Note: the PDK is modified. The flow below ran on IHP SG13G2 with a modified .lib file, in which the cells' delays, pin capacitances and power were randomly rescaled. The results are therefore not those of the original IHP SG13G2. The other PDK files (.lef, .gds, wire RC) are unchanged.

### config.mk
export PLATFORM = ihp-sg13g2
export DESIGN_NAME = core_if_ifu
export DESIGN_NICKNAME = d
export VERILOG_FILES = /design/src/rtl/core_if_ifu_pkg.sv /design/src/rtl/core_if_ifu_bpu.sv /design/src/rtl/core_if_ifu.sv
export SDC_FILE = /design/constraint.sdc
export NUM_CORES = 1
export LEC_CHECK = 0
export BUFFER_PORTS_ARGS = -buffer_cell sg13g2_buf_4
export CORE_ASPECT_RATIO = 0.7
export CORE_UTILIZATION = 45
export DETAILED_ROUTE_END_ITERATION = 10
export LIB_FILES = /design/modified/sg13g2_stdcell_typ_1p20V_25C.lib
export PLACE_DENSITY = 0.69
export SETUP_SLACK_MARGIN = 0.05
export SLEW_MARGIN = 15
export SYNTH_ARGS = -nofsm -noshare
export SYNTH_HDL_FRONTEND = slang
export SYNTH_SLANG_ARGS = --single-unit
### constraint.sdc
create_clock -name clk -period 2.26 [get_ports clk]
set_input_delay 0.452 -clock clk [delete_from_list [all_inputs] [get_ports clk]]
set_output_delay 0.452 -clock clk [all_outputs]
set_load 0.02 [all_outputs]
### src/rtl/core_if_ifu_pkg.sv
`default_nettype none
// ============================================================================
//  Module   : core_if_ifu_pkg
//  Purpose  : Shared constants and types for the instruction fetch unit:
//             PC width, static-prediction opcodes and fetch FSM encoding.
//  Revision : 1.0 - initial release
// ============================================================================
package core_if_ifu_pkg;

   localparam int CORE_PC_WIDTH = 32;

   localparam logic [6:0] OPC_JAL    = 7'b1101111;
   localparam logic [6:0] OPC_BRANCH = 7'b1100011;

   // IDLE : no request outstanding
   // WAIT : request accepted, response will be registered
   // DROP : request accepted, response will be discarded (flushed)
   typedef enum logic [1:0] {
      ST_IDLE = 2'd0,
      ST_WAIT = 2'd1,
      ST_DROP = 2'd2
   } fetch_state_e;

endpackage
`default_nettype wire

### src/rtl/core_if_ifu_bpu.sv
`default_nettype none
// ============================================================================
//  Module   : core_if_bpu
//  Purpose  : Combinational static branch predictor. JAL and backward
//             conditional branches are predicted taken; everything else
//             (including JALR) falls through to pc + 4.
//  Ports    : pc      - PC of the fetched word
//             inst    - fetched instruction word
//             taken   - 1 when fetch continues at the predicted target
//             next_pc - PC of the next fetch
//  Revision : 1.0 - initial release
// ============================================================================
module core_if_bpu
   import core_if_ifu_pkg::*;
(
   input  logic [CORE_PC_WIDTH-1:0] pc,
   input  logic [31:0]              inst,
   output logic                     taken,
   output logic [CORE_PC_WIDTH-1:0] next_pc
);

   logic [CORE_PC_WIDTH-1:0] j_imm;
   logic [CORE_PC_WIDTH-1:0] b_imm;

   assign j_imm = {{(CORE_PC_WIDTH-21){inst[31]}}, inst[31], inst[19:12],
                   inst[20], inst[30:21], 1'b0};
   assign b_imm = {{(CORE_PC_WIDTH-13){inst[31]}}, inst[31], inst[7],
                   inst[30:25], inst[11:8], 1'b0};

   // Additions wrap silently at the PC width.
   always_comb begin
      taken   = 1'b0;
      next_pc = pc + CORE_PC_WIDTH'(4);
      if (inst[6:0] == OPC_JAL) begin
         taken   = 1'b1;
         next_pc = pc + j_imm;
      end else if ((inst[6:0] == OPC_BRANCH) && inst[31]) begin
         taken   = 1'b1;
         next_pc = pc + b_imm;
      end
   end

endmodule
`default_nettype wire

### src/rtl/core_if_ifu.sv
`default_nettype none
// ============================================================================
//  Module   : core_if_ifu
//  Purpose  : Instruction fetch stage. Holds the fetch PC, issues one word
//             read at a time on a valid/ready bus, registers the returned
//             word with its PC and static prediction, and hands it to decode.
//             Commit redirects override the PC and squash in-flight fetches.
//  Ports    : clk, rst_n                      - clock, async active-low reset
//             ifu_req_valid/ready/addr        - fetch request channel
//             ifu_rsp_valid/data              - fetch response channel
//             cmt_pipeline_flush_req/flush_pc - redirect from commit
//             valid_out/ready_out             - decode handshake
//             o_pc, o_inst, o_branch_predict  - registered fetch result
//  Revision : 1.0 - initial release
// ============================================================================
module core_if_ifu
   import core_if_ifu_pkg::*;
#(
   parameter logic [CORE_PC_WIDTH-1:0] RESET_PC = 32'h8000_0000
) (
   input  logic                     clk,
   input  logic                     rst_n,
   output logic                     ifu_req_valid,
   input  logic                     ifu_req_ready,
   output logic [CORE_PC_WIDTH-1:0] ifu_req_addr,
   input  logic                     ifu_rsp_valid,
   input  logic [31:0]              ifu_rsp_data,
   input  logic                     cmt_pipeline_flush_req,
   input  logic [CORE_PC_WIDTH-1:0] cmt_flush_pc,
   output logic                     valid_out,
   input  logic                     ready_out,
   output logic [CORE_PC_WIDTH-1:0] o_pc,
   output logic [31:0]              o_inst,
   output logic                     o_branch_predict
);

   fetch_state_e             state;
   fetch_state_e             state_nxt;
   logic [CORE_PC_WIDTH-1:0] pc;
   logic                     out_free;
   logic                     load;
   logic                     bpu_taken;
   logic [CORE_PC_WIDTH-1:0] bpu_next_pc;
   logic                     unused_flush_lsb;

   // Low PC bits of a redirect target are ignored by design.
   assign unused_flush_lsb = ^cmt_flush_pc[1:0];

   core_if_bpu u_bpu (
      .pc      (pc),
      .inst    (ifu_rsp_data),
      .taken   (bpu_taken),
      .next_pc (bpu_next_pc)
   );

   // Requests only go out when the output register will be empty, which
   // guarantees a response never meets a stalled output register.
   assign out_free      = ~valid_out | ready_out;
   assign ifu_req_valid = (state == ST_IDLE) & out_free & ~cmt_pipeline_flush_req;
   assign ifu_req_addr  = {pc[CORE_PC_WIDTH-1:2], 2'b00};
   assign load          = (state == ST_WAIT) & ifu_rsp_valid & ~cmt_pipeline_flush_req;

   always_ff @(posedge clk or negedge rst_n) begin
      if (!rst_n) begin
         state <= ST_IDLE;
      end else begin
         state <= state_nxt;
      end
   end

   always_comb begin
      state_nxt = state;
      case (state)
         ST_IDLE: begin
            if (ifu_req_valid && ifu_req_ready) begin
               state_nxt = ST_WAIT;
            end
         end
         ST_WAIT: begin
            if (ifu_rsp_valid) begin
               state_nxt = ST_IDLE;
            end else if (cmt_pipeline_flush_req) begin
               state_nxt = ST_DROP;
            end
         end
         ST_DROP: begin
            // A flush in DROP keeps waiting for the stale response.
            if (ifu_rsp_valid) begin
               state_nxt = ST_IDLE;
            end
         end
         default: state_nxt = ST_IDLE;
      endcase
   end

   always_ff @(posedge clk or negedge rst_n) begin
      if (!rst_n) begin
         pc <= RESET_PC;
      end else if (cmt_pipeline_flush_req) begin
         pc <= {cmt_flush_pc[CORE_PC_WIDTH-1:2], 2'b00};
      end else if (load) begin
         pc <= bpu_next_pc;
      end
   end

   always_ff @(posedge clk or negedge rst_n) begin
      if (!rst_n) begin
         valid_out <= 1'b0;
      end else if (cmt_pipeline_flush_req) begin
         valid_out <= 1'b0;
      end else if (load) begin
         valid_out <= 1'b1;
      end else if (ready_out) begin
         valid_out <= 1'b0;
      end
   end

   always_ff @(posedge clk or negedge rst_n) begin
      if (!rst_n) begin
         o_pc             <= '0;
         o_inst           <= '0;
         o_branch_predict <= 1'b0;
      end else if (load) begin
         o_pc             <= pc;
         o_inst           <= ifu_rsp_data;
         o_branch_predict <= bpu_taken;
      end
   end

endmodule
`default_nettype wire

### ihp-sg13g2_excerpts/config.mk
# From ihp-sg13g2/config.mk (excerpt)
# The design's config.mk overrides what is set with ?=.
export DONT_USE_CELLS += \
sg13g2_lgcp_1 \
sg13g2_sighold \
sg13g2_slgcp_1 \
sg13g2_dfrbp_2
export MIN_ROUTING_LAYER    ?= Metal2
export MAX_ROUTING_LAYER    ?= Metal5
### ihp-sg13g2_excerpts/tech.lef
# From ihp-sg13g2/lef/sg13g2_tech.lef (excerpt)
LAYER Metal1
  TYPE ROUTING ;
  DIRECTION HORIZONTAL ;
  PITCH 0.42 ;
  WIDTH 0.16 ;
END Metal1
LAYER Metal2
  TYPE ROUTING ;
  DIRECTION VERTICAL ;
  PITCH 0.48 ;
  WIDTH 0.20 ;
END Metal2
LAYER Metal3
  TYPE ROUTING ;
  DIRECTION HORIZONTAL ;
  PITCH 0.42 ;
  WIDTH 0.20 ;
END Metal3
LAYER Metal4
  TYPE ROUTING ;
  DIRECTION VERTICAL ;
  PITCH 0.48 ;
  WIDTH 0.20 ;
END Metal4
LAYER Metal5
  TYPE ROUTING ;
  DIRECTION HORIZONTAL ;
  PITCH 0.42 ;
  WIDTH 0.20 ;
END Metal5
# From ihp-sg13g2/lef/sg13g2_stdcell.lef (excerpt)
SITE CoreSite
  CLASS CORE ;
  SIZE 0.48 BY 3.78 ;
END CoreSite
### ihp-sg13g2_excerpts/setRC.tcl
# From ihp-sg13g2/setRC.tcl (excerpt)
# Resistance in kohm and capacitance in pF, per um of wire. Final timing uses extracted values instead.
set_layer_rc -layer Metal2 -resistance 2.53519E-03 -capacitance 1.69121E-04
set_layer_rc -layer Metal3 -resistance 1.54329E-03 -capacitance 1.82832E-04
set_layer_rc -layer Metal4 -resistance 6.31424E-04 -capacitance 1.66454E-04
set_layer_rc -layer Metal5 -resistance 6.84051E-04 -capacitance 8.57431E-05
set_wire_rc -signal -resistance 2.07259E-03 -capacitance 1.73072E-04
set_wire_rc -clock -resistance 2.48603E-03 -capacitance 1.44812E-04
### ihp-sg13g2_excerpts/modified/cells.lib
/* modified .lib: these are not the original PDK's values */
/* An excerpt, not the whole library; the values are the modified ones that the flow read. Cells:
   for some kinds of gate, the type with the most instances after synthesis of the first run. It
   also covers part of the worst setup path after layout of the first run. Some of that path's arcs
   have their delay table, with only the index points near the path's slews and loads. Of an arc's
   conditions, only those that set its delay on the path are kept. The other tables are samples, cut
   to their first index points. Everything else is left out. */
/* /design/modified/sg13g2_stdcell_typ_1p20V_25C.lib (modified) */
library (sg13g2_stdcell_typ_1p20V_25C) {
  delay_model : table_lookup;
  capacitive_load_unit (1,pf);
  leakage_power_unit : "1pW";
  time_unit : "1ns";
  voltage_unit : "1V";
  nom_voltage : 1.2;
  power_lut_template (POWER_7x7ds1) {
    variable_1 : input_transition_time;
    variable_2 : total_output_net_capacitance;
  }
  lu_table_template (TIMING_DELAY_7x7ds1) {
    variable_1 : input_net_transition;
    variable_2 : total_output_net_capacitance;
  }
  power_lut_template (passive_POWER_7x1ds1) {
    variable_1 : input_transition_time;
  }
  cell (sg13g2_a21oi_1) {
    area : 9.072;
    cell_leakage_power : 65.2519;
    pin (Y) {
      direction : "output";
      function : "!((A1*A2)+B1)";
    }
    pin (A1) {
      direction : "input";
      capacitance : 0.00316462;
    }
    pin (A2) {
      direction : "input";
      capacitance : 0.00320196;
    }
    pin (B1) {
      direction : "input";
      capacitance : 0.0030222;
    }
  }
  cell (sg13g2_a221oi_1) {
    area : 14.5152;
    pin (Y) {
      direction : "output";
      function : "!((A1*A2)+(B1*B2)+C1)";
      timing () {
        related_pin : "A2";
        timing_sense : negative_unate;
        timing_type : combinational;
        when : "(A1 * B1 * !B2 * !C1)";
        cell_rise (TIMING_DELAY_7x7ds1) {
          index_1 ("0.0186, 0.0966");
          index_2 ("0.001, 0.0234, 0.039");
          values ( \
            "0.110318, 0.295999, 0.423623", \
            "0.138466, 0.325317, 0.453133" \
          );
        }
      }
    }
    pin (A1) {
      direction : "input";
      capacitance : 0.00311488;
    }
    pin (A2) {
      direction : "input";
      capacitance : 0.00315259;
    }
    pin (B1) {
      direction : "input";
      capacitance : 0.00307076;
    }
    pin (B2) {
      direction : "input";
      capacitance : 0.00317162;
    }
    pin (C1) {
      direction : "input";
      capacitance : 0.0029987;
    }
  }
  cell (sg13g2_and2_1) {
    area : 9.072;
    cell_leakage_power : 72.9333;
    pin (X) {
      direction : "output";
      function : "(A*B)";
      timing () {
        related_pin : "A";
        timing_sense : positive_unate;
        timing_type : combinational;
        cell_fall (TIMING_DELAY_7x7ds1) {
          index_1 ("0.0186, 0.0966");
          index_2 ("0.001, 0.0234");
          values ( \
            "0.0338283, 0.0673788", \
            "0.0539625, 0.0883494" \
          );
        }
      }
    }
    pin (A) {
      direction : "input";
      capacitance : 0.0030765;
    }
    pin (B) {
      direction : "input";
      capacitance : 0.00306871;
    }
  }
  cell (sg13g2_buf_1) {
    area : 7.2576;
    cell_leakage_power : 61.7775;
    pin (X) {
      direction : "output";
      function : "A";
      timing () {
        related_pin : "A";
        timing_sense : positive_unate;
        timing_type : combinational;
        cell_rise (TIMING_DELAY_7x7ds1) {
          index_1 ("0.174, 0.3294");
          index_2 ("0.0234, 0.039, 0.0648");
          values ( \
            "0.111006, 0.139323, 0.186081", \
            "0.131758, 0.160021, 0.206568" \
          );
        }
      }
    }
    pin (A) {
      direction : "input";
      capacitance : 0.00328192;
    }
  }
  cell (sg13g2_dfrbpq_1) {
    area : 48.9888;
    cell_leakage_power : 275.679;
    pin (Q) {
      direction : "output";
      function : "IQ";
      timing () {
        related_pin : "CLK";
        timing_sense : non_unate;
        timing_type : rising_edge;
        cell_rise (TIMING_DELAY_7x7ds1) {
          index_1 ("0.0186, 0.0966, 0.174");
          index_2 ("0.001, 0.0234, 0.039");
          values ( \
            "0.123486, 0.175029, 0.209249", \
            "0.153168, 0.205165, 0.239476", \
            "0.173446, 0.225348, 0.25965" \
          );
        }
      }
    }
    pin (CLK) {
      direction : "input";
      capacitance : 0.00315744;
      internal_power () {
        rise_power (passive_POWER_7x1ds1) {
          index_1 ("0.0186, 0.0966");
          values ( \
            "0.0134771, 0.0130058" \
          );
        }
      }
    }
    pin (D) {
      direction : "input";
      capacitance : 0.00161837;
    }
    pin (RESET_B) {
      direction : "input";
      capacitance : 0.00579879;
    }
    ff (IQ,IQN) {
      clear : "RESET_B'";
      clocked_on : "CLK";
      next_state : "D";
    }
  }
  cell (sg13g2_inv_1) {
    area : 5.4432;
    cell_leakage_power : 37.8019;
    pin (Y) {
      direction : "output";
      function : "!(A)";
      timing () {
        related_pin : "A";
        timing_sense : negative_unate;
        timing_type : combinational;
        cell_rise (TIMING_DELAY_7x7ds1) {
          index_1 ("0.0186, 0.0966");
          index_2 ("0.001, 0.0234, 0.039");
          values ( \
            "0.0125445, 0.0517871, 0.0781636", \
            "0.0242984, 0.0777012, 0.105129" \
          );
        }
      }
    }
    pin (A) {
      direction : "input";
      capacitance : 0.00329757;
    }
  }
  cell (sg13g2_mux2_1) {
    area : 18.144;
    cell_leakage_power : 209.388;
    pin (X) {
      direction : "output";
      function : "(!S*A0)+(S*A1)";
      timing () {
        related_pin : "S";
        timing_sense : negative_unate;
        timing_type : combinational;
        when : "(A0 * !A1)";
        cell_fall (TIMING_DELAY_7x7ds1) {
          index_1 ("0.0186, 0.0966, 0.174, 0.3294");
          index_2 ("0.001, 0.0234");
          values ( \
            "0.120588, 0.178075", \
            "0.149633, 0.207057", \
            "0.168141, 0.225463", \
            "0.19469, 0.252094" \
          );
        }
      }
      internal_power () {
        related_pin : "S";
        rise_power (POWER_7x7ds1) {
          index_1 ("0.0186, 0.0966, 0.174");
          index_2 ("0.001, 0.0234, 0.039");
          values ( \
            "0.0118906, 0.0123892, 0.0124252", \
            "0.0117709, 0.0122442, 0.0123207", \
            "0.01173, 0.0121106, 0.0121913" \
          );
        }
      }
    }
    pin (A0) {
      direction : "input";
      capacitance : 0.00319763;
    }
    pin (A1) {
      direction : "input";
      capacitance : 0.0033173;
    }
    pin (S) {
      direction : "input";
      capacitance : 0.00580786;
    }
  }
  cell (sg13g2_nand2_1) {
    area : 7.2576;
    cell_leakage_power : 36.5605;
    pin (Y) {
      direction : "output";
      function : "!(A*B)";
    }
    pin (A) {
      direction : "input";
      capacitance : 0.00303023;
    }
    pin (B) {
      direction : "input";
      capacitance : 0.00312703;
    }
  }
  cell (sg13g2_nand4_1) {
    area : 10.8864;
    pin (Y) {
      direction : "output";
      function : "!(A*B*C*D)";
      timing () {
        related_pin : "A";
        timing_sense : negative_unate;
        timing_type : combinational;
        cell_rise (TIMING_DELAY_7x7ds1) {
          index_1 ("0.0186, 0.0966");
          index_2 ("0.001, 0.0234, 0.039");
          values ( \
            "0.0174428, 0.0580815, 0.085753", \
            "0.0336162, 0.0857587, 0.114266" \
          );
        }
      }
    }
    pin (A) {
      direction : "input";
      capacitance : 0.00301458;
    }
    pin (B) {
      direction : "input";
      capacitance : 0.00316086;
    }
    pin (C) {
      direction : "input";
      capacitance : 0.00318052;
    }
    pin (D) {
      direction : "input";
      capacitance : 0.00314931;
    }
  }
  cell (sg13g2_nor2_1) {
    area : 7.2576;
    cell_leakage_power : 34.8279;
    pin (Y) {
      direction : "output";
      function : "!(A+B)";
    }
    pin (A) {
      direction : "input";
      capacitance : 0.00392248;
    }
    pin (B) {
      direction : "input";
      capacitance : 0.00376559;
    }
  }
  cell (sg13g2_nor3_2) {
    area : 16.3296;
    pin (Y) {
      direction : "output";
      function : "!(A+B+C)";
      timing () {
        related_pin : "A";
        timing_sense : negative_unate;
        timing_type : combinational;
        cell_fall (TIMING_DELAY_7x7ds1) {
          index_1 ("0.0186, 0.0966, 0.174, 0.3294");
          index_2 ("0.001, 0.0468");
          values ( \
            "0.021018, 0.0648598", \
            "0.0452908, 0.102618", \
            "0.0594844, 0.131935", \
            "0.0790346, 0.176671" \
          );
        }
      }
    }
    pin (A) {
      direction : "input";
      capacitance : 0.00743;
    }
    pin (B) {
      direction : "input";
      capacitance : 0.00741982;
    }
    pin (C) {
      direction : "input";
      capacitance : 0.00718769;
    }
  }
  cell (sg13g2_o21ai_1) {
    area : 9.072;
    cell_leakage_power : 89.9144;
    pin (Y) {
      direction : "output";
      function : "!((A1+A2)*B1)";
      timing () {
        related_pin : "A1";
        timing_sense : negative_unate;
        timing_type : combinational;
        cell_rise (TIMING_DELAY_7x7ds1) {
          index_1 ("0.0186, 0.0966, 0.174");
          index_2 ("0.001, 0.0234, 0.039");
          values ( \
            "0.043447, 0.145358, 0.21514", \
            "0.0619764, 0.166421, 0.236387", \
            "0.0740246, 0.184447, 0.254669" \
          );
        }
      }
      internal_power () {
        related_pin : "B1";
        rise_power (POWER_7x7ds1) {
          index_1 ("0.0186, 0.0966, 0.174");
          index_2 ("0.001, 0.0234");
          values ( \
            "0.00279635, 0.00364434", \
            "0.00254311, 0.00325461", \
            "0.00278794, 0.00301576" \
          );
        }
      }
    }
    pin (A1) {
      direction : "input";
      capacitance : 0.0032704;
    }
    pin (A2) {
      direction : "input";
      capacitance : 0.00324038;
    }
    pin (B1) {
      direction : "input";
      capacitance : 0.00311334;
    }
  }
  cell (sg13g2_or2_1) {
    area : 9.072;
    cell_leakage_power : 49.4048;
    pin (X) {
      direction : "output";
      function : "(A+B)";
    }
    pin (A) {
      direction : "input";
      capacitance : 0.00350563;
    }
    pin (B) {
      direction : "input";
      capacitance : 0.00326191;
    }
  }
  cell (sg13g2_or4_1) {
    area : 14.5152;
    pin (X) {
      direction : "output";
      function : "(A+B+C+D)";
      timing () {
        related_pin : "C";
        timing_sense : positive_unate;
        timing_type : combinational;
        cell_fall (TIMING_DELAY_7x7ds1) {
          index_1 ("0.0186, 0.0966, 0.174");
          index_2 ("0.001, 0.0234, 0.039");
          values ( \
            "0.0997428, 0.151726, 0.176803", \
            "0.115119, 0.167486, 0.192461", \
            "0.127939, 0.180818, 0.205823" \
          );
        }
      }
    }
    pin (A) {
      direction : "input";
      capacitance : 0.00367475;
    }
    pin (B) {
      direction : "input";
      capacitance : 0.00354595;
    }
    pin (C) {
      direction : "input";
      capacitance : 0.00349943;
    }
    pin (D) {
      direction : "input";
      capacitance : 0.00338285;
    }
  }
  cell (sg13g2_tielo) {
    area : 7.2576;
    cell_leakage_power : 30.6594;
    pin (L_LO) {
      direction : "output";
      function : "0";
    }
  }
  cell (sg13g2_xnor2_1) {
    area : 14.5152;
    cell_leakage_power : 105.174;
    pin (Y) {
      direction : "output";
      function : "!(A^B)";
      timing () {
        related_pin : "A";
        timing_sense : non_unate;
        timing_type : combinational;
        cell_rise (TIMING_DELAY_7x7ds1) {
          index_1 ("0.0186, 0.0966, 0.174");
          index_2 ("0.001, 0.0234, 0.039");
          values ( \
            "0.055484, 0.190143, 0.281874", \
            "0.0835766, 0.222955, 0.315057", \
            "0.101028, 0.251294, 0.344192" \
          );
        }
      }
    }
    pin (A) {
      direction : "input";
      capacitance : 0.00680237;
    }
    pin (B) {
      direction : "input";
      capacitance : 0.00615686;
    }
  }
}
# results with the modified .lib
# [Cells and area after synthesis of the first run, for the excerpt's cell types]
[synth_cells_by_type] lib_cell="o21ai_1" count=109 total_area_um2=988.8
[synth_cells_by_type] lib_cell="dfrbpq_1" count=98 total_area_um2=4800.9
[synth_cells_by_type] lib_cell="buf_1" count=95 total_area_um2=689.5
[synth_cells_by_type] lib_cell="nand2_1" count=91 total_area_um2=660.4
[synth_cells_by_type] lib_cell="nor2_1" count=64 total_area_um2=464.5
[synth_cells_by_type] lib_cell="mux2_1" count=61 total_area_um2=1106.8
[synth_cells_by_type] lib_cell="a21oi_1" count=55 total_area_um2=499.0
[synth_cells_by_type] lib_cell="inv_1" count=43 total_area_um2=234.1
[synth_cells_by_type] lib_cell="xnor2_1" count=39 total_area_um2=566.1
[synth_cells_by_type] lib_cell="a221oi_1" count=38 total_area_um2=551.6
[synth_cells_by_type] lib_cell="and2_1" count=33 total_area_um2=299.4
[synth_cells_by_type] lib_cell="nand4_1" count=17 total_area_um2=185.1
[synth_cells_by_type] lib_cell="or2_1" count=11 total_area_um2=99.8
[synth_cells_by_type] lib_cell="or4_1" count=7 total_area_um2=101.6
[synth_cells_by_type] lib_cell="nor3_2" count=3 total_area_um2=49.0
[synth_cells_by_type] lib_cell="tielo" count=1 total_area_um2=7.3
[synth_cells_by_type] lib_cell="types not in the excerpt (24)" count=270 total_area_um2=3118.0
[synth_cells_by_type] lib_cell="total" count=1035 total_area_um2=14421.7

# [Worst setup path after layout of the first run, arc by arc]
# With extracted wires. A load is pins plus wire; the timer also models wire resistance, so a delay can differ from the table's value at that load.
[layout_launch] path_type="input-to-reg" port_arrival_ns=0.4520
[layout_path_arcs] lib_cell="buf_4" pins="A->X" edges="rise->rise" wire_delay_in_ns=0.0000 in_slew_ns=0.0001 fanout=4 output_load_pF=0.0188 arc_delay_ns=0.0490
[layout_path_arcs] lib_cell="nand3_1" pins="B->Y" edges="rise->fall" wire_delay_in_ns=0.0002 in_slew_ns=0.0223 fanout=2 output_load_pF=0.0137 arc_delay_ns=0.0842
[layout_path_arcs] lib_cell="and2_1" pins="A->X" edges="fall->fall" wire_delay_in_ns=0.0002 in_slew_ns=0.0894 fanout=1 output_load_pF=0.0038 arc_delay_ns=0.0564
[layout_path_arcs] lib_cell="a221oi_1" pins="A2->Y" edges="fall->rise" wire_delay_in_ns=0.0000 in_slew_ns=0.0147 fanout=2 output_load_pF=0.0197 arc_delay_ns=0.2634
[layout_path_arcs] lib_cell="buf_1" pins="A->X" edges="rise->rise" wire_delay_in_ns=0.0004 in_slew_ns=0.2796 fanout=5 output_load_pF=0.0454 arc_delay_ns=0.1645
[layout_path_arcs] lib_cell="a22oi_1" pins="B2->Y" edges="rise->fall" wire_delay_in_ns=0.0003 in_slew_ns=0.1239 fanout=5 output_load_pF=0.0263 arc_delay_ns=0.1815
[layout_path_arcs] lib_cell="a22oi_1" pins="A2->Y" edges="fall->rise" wire_delay_in_ns=0.0007 in_slew_ns=0.1627 fanout=1 output_load_pF=0.0124 arc_delay_ns=0.1672
[layout_path_arcs] lib_cell="nor3_2" pins="A->Y" edges="rise->fall" wire_delay_in_ns=0.0002 in_slew_ns=0.1302 fanout=3 output_load_pF=0.0254 arc_delay_ns=0.0850
[layout_path_arcs] lib_cell="a221oi_1" pins="B1->Y" edges="fall->rise" wire_delay_in_ns=0.0010 in_slew_ns=0.0582 fanout=1 output_load_pF=0.0089 arc_delay_ns=0.1680
[layout_path_arcs] lib_cell="mux2_1" pins="S->X" edges="rise->fall" wire_delay_in_ns=0.0001 in_slew_ns=0.1623 fanout=2 output_load_pF=0.0114 arc_delay_ns=0.1919
[layout_path_arcs] lib_cell="or4_1" pins="C->X" edges="fall->fall" wire_delay_in_ns=0.0002 in_slew_ns=0.0504 fanout=1 output_load_pF=0.0042 arc_delay_ns=0.1135
[layout_path_arcs] lib_cell="nand4_1" pins="A->Y" edges="fall->rise" wire_delay_in_ns=0.0000 in_slew_ns=0.0274 fanout=1 output_load_pF=0.0035 arc_delay_ns=0.0239
[layout_path_end] t_arrival_ns=2.0040 t_required_ns=2.3882 slack_ns=0.3842

# results with the modified .lib
==> impl_table.tex, run 1 <==
\begin{tabular}{lr}
\hline
Metric & Value \\
\hline
\multicolumn{2}{l}{\textbf{Clocking}} \\
\quad Maximum root-to-sink buffer count & 2 \\
\quad Number of buffers inserted to repair setup after CTS & 0 \\
\quad TritonCTS clock tree & done \\
\quad Hold buffer count at cts & 0 \\
\quad CTS H-tree lvls & 4 \\
\quad Insertion delay to the later sink of the worst-skew pair & 230 ps \\
\quad Number of buffers created by CTS & 17 \\
\quad Clock transition at the register clock pins on the worst setup and hold paths after CTS & approximately 20 ps \\
\quad Clock root buffer master & buf\_8 \\
\quad Number of clock sinks & 98 \\
\quad Count of instances resized after the clock tree is built & 0 \\
\multicolumn{2}{l}{\textbf{Detailed routing}} \\
\quad Wire length reported by the detailed router & 39600 um \\
\quad Post-detailed-route via-to-cell ratio & 6.67 \\
\quad DRT antenna net count & 0 \\
\quad DRC marker count from the first detailed-route iteration & 486 \\
\quad First-pass iteration count of the detailed router & 5 \\
\quad Routed len/inst & 32.3 um \\
\quad Remaining DRCs & 0 \\
\quad Total number of vias & 8195 \\
\multicolumn{2}{l}{\textbf{Floorplanning}} \\
\quad Full die area & between 40000 and 50000 um\^{}2 \\
\quad \# rows & 39 \\
\quad Horizontal extent of the die & between 200 and 250 um \\
\quad Io pins & 169 \\
\quad Die boundary height & 185 um \\
\quad TAP cells & 0 \\
\quad Core footprint & approximately 31000 um\^{}2 \\
\quad Initial Utilization & 45.8\% \\
\multicolumn{2}{l}{\textbf{Synth}} \\
\quad Flops \& latches, synth & 98 \\
\quad Share of the synthesized area in compound gates (AO/OA/AOI/OAI) & 17.7\% \\
\quad Yosys warning total & 1 \\
\quad Avg Inst Size Synth & 13.9 um\^{}2 \\
\quad Mux contribution to synthesized area & 7.81\% \\
\quad Primary FF master, synth & dfrbpq\_1 \\
\quad Post-Synthesis Cells & 1035 \\
\quad Area share of xor/xnor cells in the synthesized design & approximately 5.5\% \\
\quad Netlist area before placement & around 14000 um\^{}2 \\
\quad Combinational family with the most area after synthesis & simple AND/OR/NAND/NOR gates \\
\quad Simple-Gate Fraction of Synth Area & roughly a quarter \\
\quad Sequential-to-total area share from yosys stat & between 30\% and 40\% \\
\quad Distinct cells, synth & 40 \\
\multicolumn{2}{l}{\textbf{Finish}} \\
\quad Diodes inserted & 0 \\
\quad Area growth from synthesis to layout & 20.2\% \\
\quad Count of nets after finishing & 1286 \\
\quad Post-route cell area & 17300 um\^{}2 \\
\quad Most frequent standard cell in the layout excluding fill and tap cells & buf\_4 \\
\quad Most used cells in the layout excluding fill and tap cells & buf\_4 (164), buf\_1 (118), o21ai\_1 (109) \\
\quad Utilization after layout & 55.0\% \\
\quad Fraction of layout instances using a drive strength above 1 & between 10\% and 20\% \\
\multicolumn{2}{l}{\textbf{Timing}} \\
\quad Setup violations, final & 0 \\
\quad Worst Max-Slew Pin Slew & between 400 and 500 ps \\
\quad Post-route setup slack & 384 ps \\
\quad Hold\_ws & 211 ps \\
\quad Summed negative setup slack over all endpoints & 0 ps \\
\quad RSZ-0062 raised after global routing & false \\
\quad Clk\_skew & 14.9 ps \\
\quad Normalized max-slew margin & 83.2\% \\
\quad Final critical delay including setup and external delays & $\sim$1900 ps \\
\quad Final worst-path cycle share & 83.0\% \\
\quad Number of max-slew violations in the final report & 0 \\
\quad Number of max-fanout violations in the final report & 1 \\
\quad Highest achievable clock rate & between 0.5 and 0.6 GHz \\
\quad Final hold vios & 0 \\
\multicolumn{2}{l}{\textbf{Power and ir drop}} \\
\quad Design internal power & 0.00692 W \\
\quad Switching power as a share of total power & a little over a fifth \\
\quad Combinational cell fraction of total power & between 20\% and 30\% \\
\quad Sequential group share of total power & 42.5\% \\
\quad Clock network fraction of total power & 30.7\% \\
\quad Net switching power & 0.00190 W \\
\quad Leakage power figure & 535 nW \\
\quad Maximum ir drop on the vdd rail & about 14 mV \\
\quad Pwr/cell area & approximately 510 nW/um\^{}2 \\
\multicolumn{2}{l}{\textbf{Critical path}} \\
\quad Destination of the worst register-to-register timing path & pc[29] \\
\quad Capturing element type of the critical path & register \\
\quad Cells along the critical path & buf\_4 > nand3\_1 > and2\_1 > a221oi\_1 > buf\_1 > a22oi\_1 > a22oi\_1 > nor3\_2 > a221oi\_1 > mux2\_1 > or4\_1 > nand4\_1 \\
\quad Kind of cell adding the most delay to the critical path & compound AO/OA/AOI/OAI gates \\
\quad Critical Path AT & 2000 ps \\
\quad Setup crit start kind & input port \\
\quad Max FO, Critical Path & 5 \\
\quad Standard cell with the maximum stage delay on the critical path & a221oi\_1 \\
\quad Worst Reg2Reg Path Length in Cells & 10 \\
\quad Flop-to-flop setup slack & $\sim$420 ps \\
\quad Category of the critical setup timing path & input port to register \\
\quad Required time at the endpoint of the critical path & 2390 ps \\
\quad CP Buf/Inv Count & 2 \\
\quad Worst reg2reg path startpoint & pc[2] \\
\quad Highest cell delay on the worst timing path & between 200 and 300 ps \\
\multicolumn{2}{l}{\textbf{Status}} \\
\quad Failing checks & fanout limit \\
\quad Outcome & finished with violations \\
\multicolumn{2}{l}{\textbf{Min path}} \\
\quad Worst Min Path Start & o\_pc[24] \\
\quad Path category of the worst min-delay check & register to register \\
\quad Worst hold stages & 2 \\
\quad Worst Hold Endpoint & o\_pc[24] \\
\multicolumn{2}{l}{\textbf{Place}} \\
\quad Buffers on Ports & $\sim$160 \\
\quad Gpl congestion & 0.541 \\
\quad Pre-CTS worst setup slack & about 200 ps \\
\quad Placed instance area & roughly 17000 um\^{}2 \\
\quad Detailed-placement wirelength estimate & 32500 um \\
\multicolumn{2}{l}{\textbf{GRT}} \\
\quad Antenna violations before repair & 0 \\
\quad Largest net degree at the start of global routing & 17 \\
\quad Global-route congestion overflow total & 0 \\
\quad First-pass GRT wire length & 59100 um \\
\quad Vias in the first global route & 8375 \\
\quad Global Route Usage Sum & 11.3\% \\
\multicolumn{2}{l}{\textbf{Flow run}} \\
\quad Maximum capacitance violations & 0 \\
\hline
\end{tabular}
## through the flow
stage | instances | power [W]
floorplan | 1037 | 0.00493
global placement | 1197 | 0.00610
detailed placement | 1197 | 0.00613
CTS | 1228 | 0.00887
global route | 1228 | 0.00910
finish | 1228 | 0.00882
## cells by family (layout without fill, tap and decap cells)
| family | count (synthesis) | count (layout) |
|---|---|---|
| AOI/OAI and AO/OA | 246 | 246 |
| xor gates and xnor gates | 55 | 55 |
| muxes | 62 | 62 |
| and+or+nand+nor | 405 | 405 |
| buffers and inverters | 168 | 359 |
| DFF | 98 | 98 |
| other | 1 | 3 |
## flip-flops by register name (all words and copies together), names as in the netlist
name and count:
valid_out 1, pc 31, o_branch_predict 1, o_inst 32, state 2, o_pc 31
## worst max path at each step
stage,from,endpoint,slack (ps),cells past startpoint
3_3_place_gp,ifu_rsp_data[21],pc[31],260,11
4_1_cts,ifu_rsp_data[21],pc[19],440,12
5_1_grt,pc[3],pc[19],270,11
6_report,ifu_rsp_data[21],pc[19],380,12
2_1_floorplan,ifu_rsp_data[26],pc[19],550,12
3_5_place_dp,ifu_rsp_data[21],pc[19],200,12
## power by group through the flow
| stage | combinational, W | clock, W | sequential (W) |
|---|---|---|---|
| finish | 0.00237 | 0.00271 | 0.00375 |
| CTS | 0.00237 | 0.00275 | 0.00375 |
| global route | 0.00250 | 0.00281 | 0.00378 |
| floorplan | 0.00105 | 0 | 0.00388 |
| detailed placement | 0.00237 | 0 | 0.00376 |
| global placement | 0.00234 | 0 | 0.00376 |
## layout make-up
class	count	area, um^2
tie	3	21.8
timing repair buffer	284	3260
clock buffer	17	749
clock inverter	14	76.2
fill	1795	14200
inverter	44	241
multi-input combinational	768	8190
sequential	98	4800
## synth_stat cells (20+ instances only)
cell | instances | area, um^2
nand2_1 | 91 | 660
buf_1 | 95 | 689
and2_1 | 33 | 299
nor3_1 | 41 | 372
nand3_1 | 39 | 354
inv_1 | 43 | 234
o21ai_1 | 109 | 989
nor2_1 | 64 | 464
dfrbpq_1 | 98 | 4800
a221oi_1 | 38 | 552
a22oi_1 | 25 | 271
xnor2_1 | 39 | 566
a21oi_1 | 55 | 499
and3_1 | 20 | 254
mux2_1 | 61 | 1110
## layer usage
metal	part of all wire (%)	vias up	GRT usage, %	routed length [um]
Metal5	0.30	-	0.0529	118
Metal4	3.9	14	0.192	1530
Metal3	54	282	22.0	21400
Metal2	42	3835	22.9	16600
Metal1	-	4064	-	-
## worst register-to-register path, delay by kind of cell, from the launching register on
family | cells | stage delay (ps)
AOI/OAI and AO/OA | 2 | 240
buffers and inverters | 2 | 200
and+or+nand+nor | 5 | 940
xor gates and xnor gates | 1 | 170
DFF | 1 | 190
No activity file was read; power rests on OpenSTA's default activity.
==> inputs of run 2 (changes only) <==
- clock period: 2.26 -> 2 ns (I/O delays scaled with it)
# results with the modified .lib
==> run 2 against run 1 <==
Against the previous run: the flow still finishes with violations (fanout limit); cell area rose by 0.91%; register-to-register slack worse by 110 ps; total power increased by 13%; count of clock-buffer cells in the layout did not move; global-route usage increased by 0.21 points; sequential cell count stayed put; hold slack barely moved; die area unchanged; critical endpoint is now pc[24]; largest cell class unchanged.
==> impl_table.tex, run 2 (synthesis gave the netlist of run 1 again) <==
\begin{tabular}{lr}
\hline
Metric & Value \\
\hline
\multicolumn{2}{l}{\textbf{Finish}} \\
\quad Most frequent standard cell in the layout excluding fill and tap cells & buf\_4 \\
\quad Most flop-heavy register & o\_inst \\
\quad Most used cells in the layout excluding fill and tap cells & buf\_4 (164), buf\_1 (136), o21ai\_1 (109) \\
\quad Flip-flop count of the largest register after layout & 32 \\
\quad Diodes inserted & 0 \\
\quad Fill cell total of the finished layout & 1786 \\
\quad Area growth from synthesis to layout & 21.3\% \\
\quad Largest registers & o\_inst x32, o\_pc x31, pc x31 \\
\quad Count of nets after finishing & between 1000 and 1500 \\
\quad Post-route cell area & roughly 17000 um\^{}2 \\
\quad Fraction of layout instances using a drive strength above 1 & roughly 16\% \\
\multicolumn{2}{l}{\textbf{Critical path}} \\
\quad Capturing element type of the critical path & register \\
\quad Required time at the endpoint of the critical path & 2120 ps \\
\quad Setup crit start kind & register \\
\quad Critical Path AT & $\sim$1800 ps \\
\quad Category of the critical setup timing path & register to register \\
\quad Max FO, Critical Path & 7 \\
\multicolumn{2}{l}{\textbf{Clocking}} \\
\quad Number of buffers inserted to repair setup after CTS & 0 \\
\quad Number of clock sinks & 98 \\
\quad Number of buffers created by CTS & 17 \\
\quad Insertion delay to the later sink of the worst-skew pair & 240 ps \\
\quad CTS H-tree lvls & 4 \\
\quad Clock transition at the register clock pins on the worst setup and hold paths after CTS & approximately 20 ps \\
\quad Maximum root-to-sink buffer count & 2 \\
\quad Count of instances resized after the clock tree is built & 0 \\
\quad Hold buffer count at cts & 0 \\
\quad Clock root buffer master & buf\_8 \\
\quad TritonCTS clock tree & done \\
\multicolumn{2}{l}{\textbf{Timing}} \\
\quad Final worst-path cycle share & 84.6\% \\
\quad Worst Max-Slew Pin Slew & 326 ps \\
\quad Number of max-slew violations in the final report & 0 \\
\quad Highest achievable clock rate & roughly 0.6 GHz \\
\quad Clk\_skew & around 19 ps \\
\quad Summed negative setup slack over all endpoints & 0 ps \\
\quad Number of max-fanout violations in the final report & 1 \\
\quad Final hold vios & 0 \\
\quad RSZ-0062 raised after global routing & false \\
\quad Final critical delay including setup and external delays & 1690 ps \\
\quad Setup violations, final & 0 \\
\quad Normalized max-slew margin & between 80 and 90\% \\
\multicolumn{2}{l}{\textbf{Detailed routing}} \\
\quad Routed length on Metal3 & 21400 um \\
\quad Total number of vias & 8191 \\
\quad DRT antenna net count & 0 \\
\quad Metal2 wire length & 16600 um \\
\quad DRC marker count from the first detailed-route iteration & approximately 500 \\
\quad Wire length reported by the detailed router & 39900 um \\
\quad Post-detailed-route via-to-cell ratio & 6.56 \\
\quad First-pass iteration count of the detailed router & 4 \\
\quad Routed len/inst & about 32 um \\
\quad Metal4 layer wire length in the routed design & 1560 um \\
\quad Remaining DRCs & 0 \\
\multicolumn{2}{l}{\textbf{Power and ir drop}} \\
\quad Pwr/cell area & 572 nW/um\^{}2 \\
\quad Maximum ir drop on the vdd rail & 8.83 mV \\
\quad Leakage power figure & 532 nW \\
\multicolumn{2}{l}{\textbf{Place}} \\
\quad Detailed-placement wirelength estimate & 32700 um \\
\quad Gpl congestion & 0.547 \\
\quad Buffers on Ports & 163 \\
\quad Placed instance area & between 15000 and 20000 um\^{}2 \\
\multicolumn{2}{l}{\textbf{Floorplanning}} \\
\quad TAP cells & 0 \\
\quad Io pins & between 150 and 200 \\
\quad Die boundary height & $\sim$180 um \\
\quad Initial Utilization & roughly 46\% \\
\quad Full die area & 46000 um\^{}2 \\
\quad Core footprint & 31500 um\^{}2 \\
\quad \# rows & 39 \\
\quad Horizontal extent of the die & about 250 um \\
\multicolumn{2}{l}{\textbf{GRT}} \\
\quad Vias in the first global route & approximately 8300 \\
\quad Antenna violations before repair & 0 \\
\quad Global Route Usage Sum & 11.5\% \\
\quad First-pass GRT wire length & 60000 um \\
\quad Largest net degree at the start of global routing & 17 \\
\quad Global-route congestion overflow total & 0 \\
\multicolumn{2}{l}{\textbf{Status}} \\
\quad Failing checks & fanout limit \\
\quad Outcome & finished with violations \\
\multicolumn{2}{l}{\textbf{Min path}} \\
\quad Path category of the worst min-delay check & register to register \\
\multicolumn{2}{l}{\textbf{Flow run}} \\
\quad Maximum capacitance violations & 0 \\
\hline
\end{tabular}
## run 2: layout make-up
cell class / count / area [um^2] / share of cell area (%)
clock buffer: 17 / 749 / 4.28
clock inverter: 14 / 76.2 / 0.436
inverter: 44 / 241 / 1.38
multi-input combinational: 768 / 8190 / 46.8
sequential: 98 / 4800 / 27.5
tie: 3 / 21.8 / 0.124
timing repair buffer: 305 / 3410 / 19.5
## run 2: critical path, cell delays in order, from the launching register on
cell and delay [ps]:
dfrbpq_1 200, a21o_1 170, a221oi_1 80, nand3b_1 110, a221oi_1 240, o21ai_1 100
and4_1 70, o21ai_1 190, mux2_1 190, a221oi_1 190, nor3_1 70
## run 2: worst paths after layout
path / startpoint / endpoint / slack, ps / cells past startpoint
hold / removal: o_inst[27] / o_inst[27] / 210 / 2
max in group asynchronous: rst_n / pc[6] / 1230 / 3
setup / recovery: pc[1] / pc[24] / 310 / 10
min in group asynchronous: rst_n / o_pc[26] / 340 / 1
hold reg to reg: o_inst[27] / o_inst[27] / 210 / 2
setup reg to reg: pc[1] / pc[24] / 310 / 10
## run 2: routing by layer
metal	GRT usage (%)	vias to the layer above	share of wire [%]
Metal1	-	4106	-
Metal2	23.6	3771	42
Metal3	22.2	299	54
Metal4	0.115	15	3.9
Metal5	0.129	-	0.56
## run 2: power breakdown
group          switching (W)  total, W  internal (W)
clock network       0.000782   0.00306       0.00228
logic                0.00111   0.00269       0.00158
registers           0.000268   0.00425       0.00398
total                0.00216    0.0100       0.00784
## run 2: per-stage QoR
step | worst slack, ps | utilization (%) | hold slack [ps] | cells | total power (W)
2_1_floorplan | 346 | - | 211 | 1037 | 0.00557
3_3_place_gp | 126 | 52.9 | 207 | 1218 | 0.00692
3_5_place_dp | 120 | 52.9 | 210 | 1218 | 0.00696
4_1_cts | 315 | 55.5 | 215 | 1249 | 0.0101
5_1_grt | 135 | 55.5 | 222 | 1249 | 0.0103
6_report | 307 | 55.5 | 211 | 1249 | 0.0100
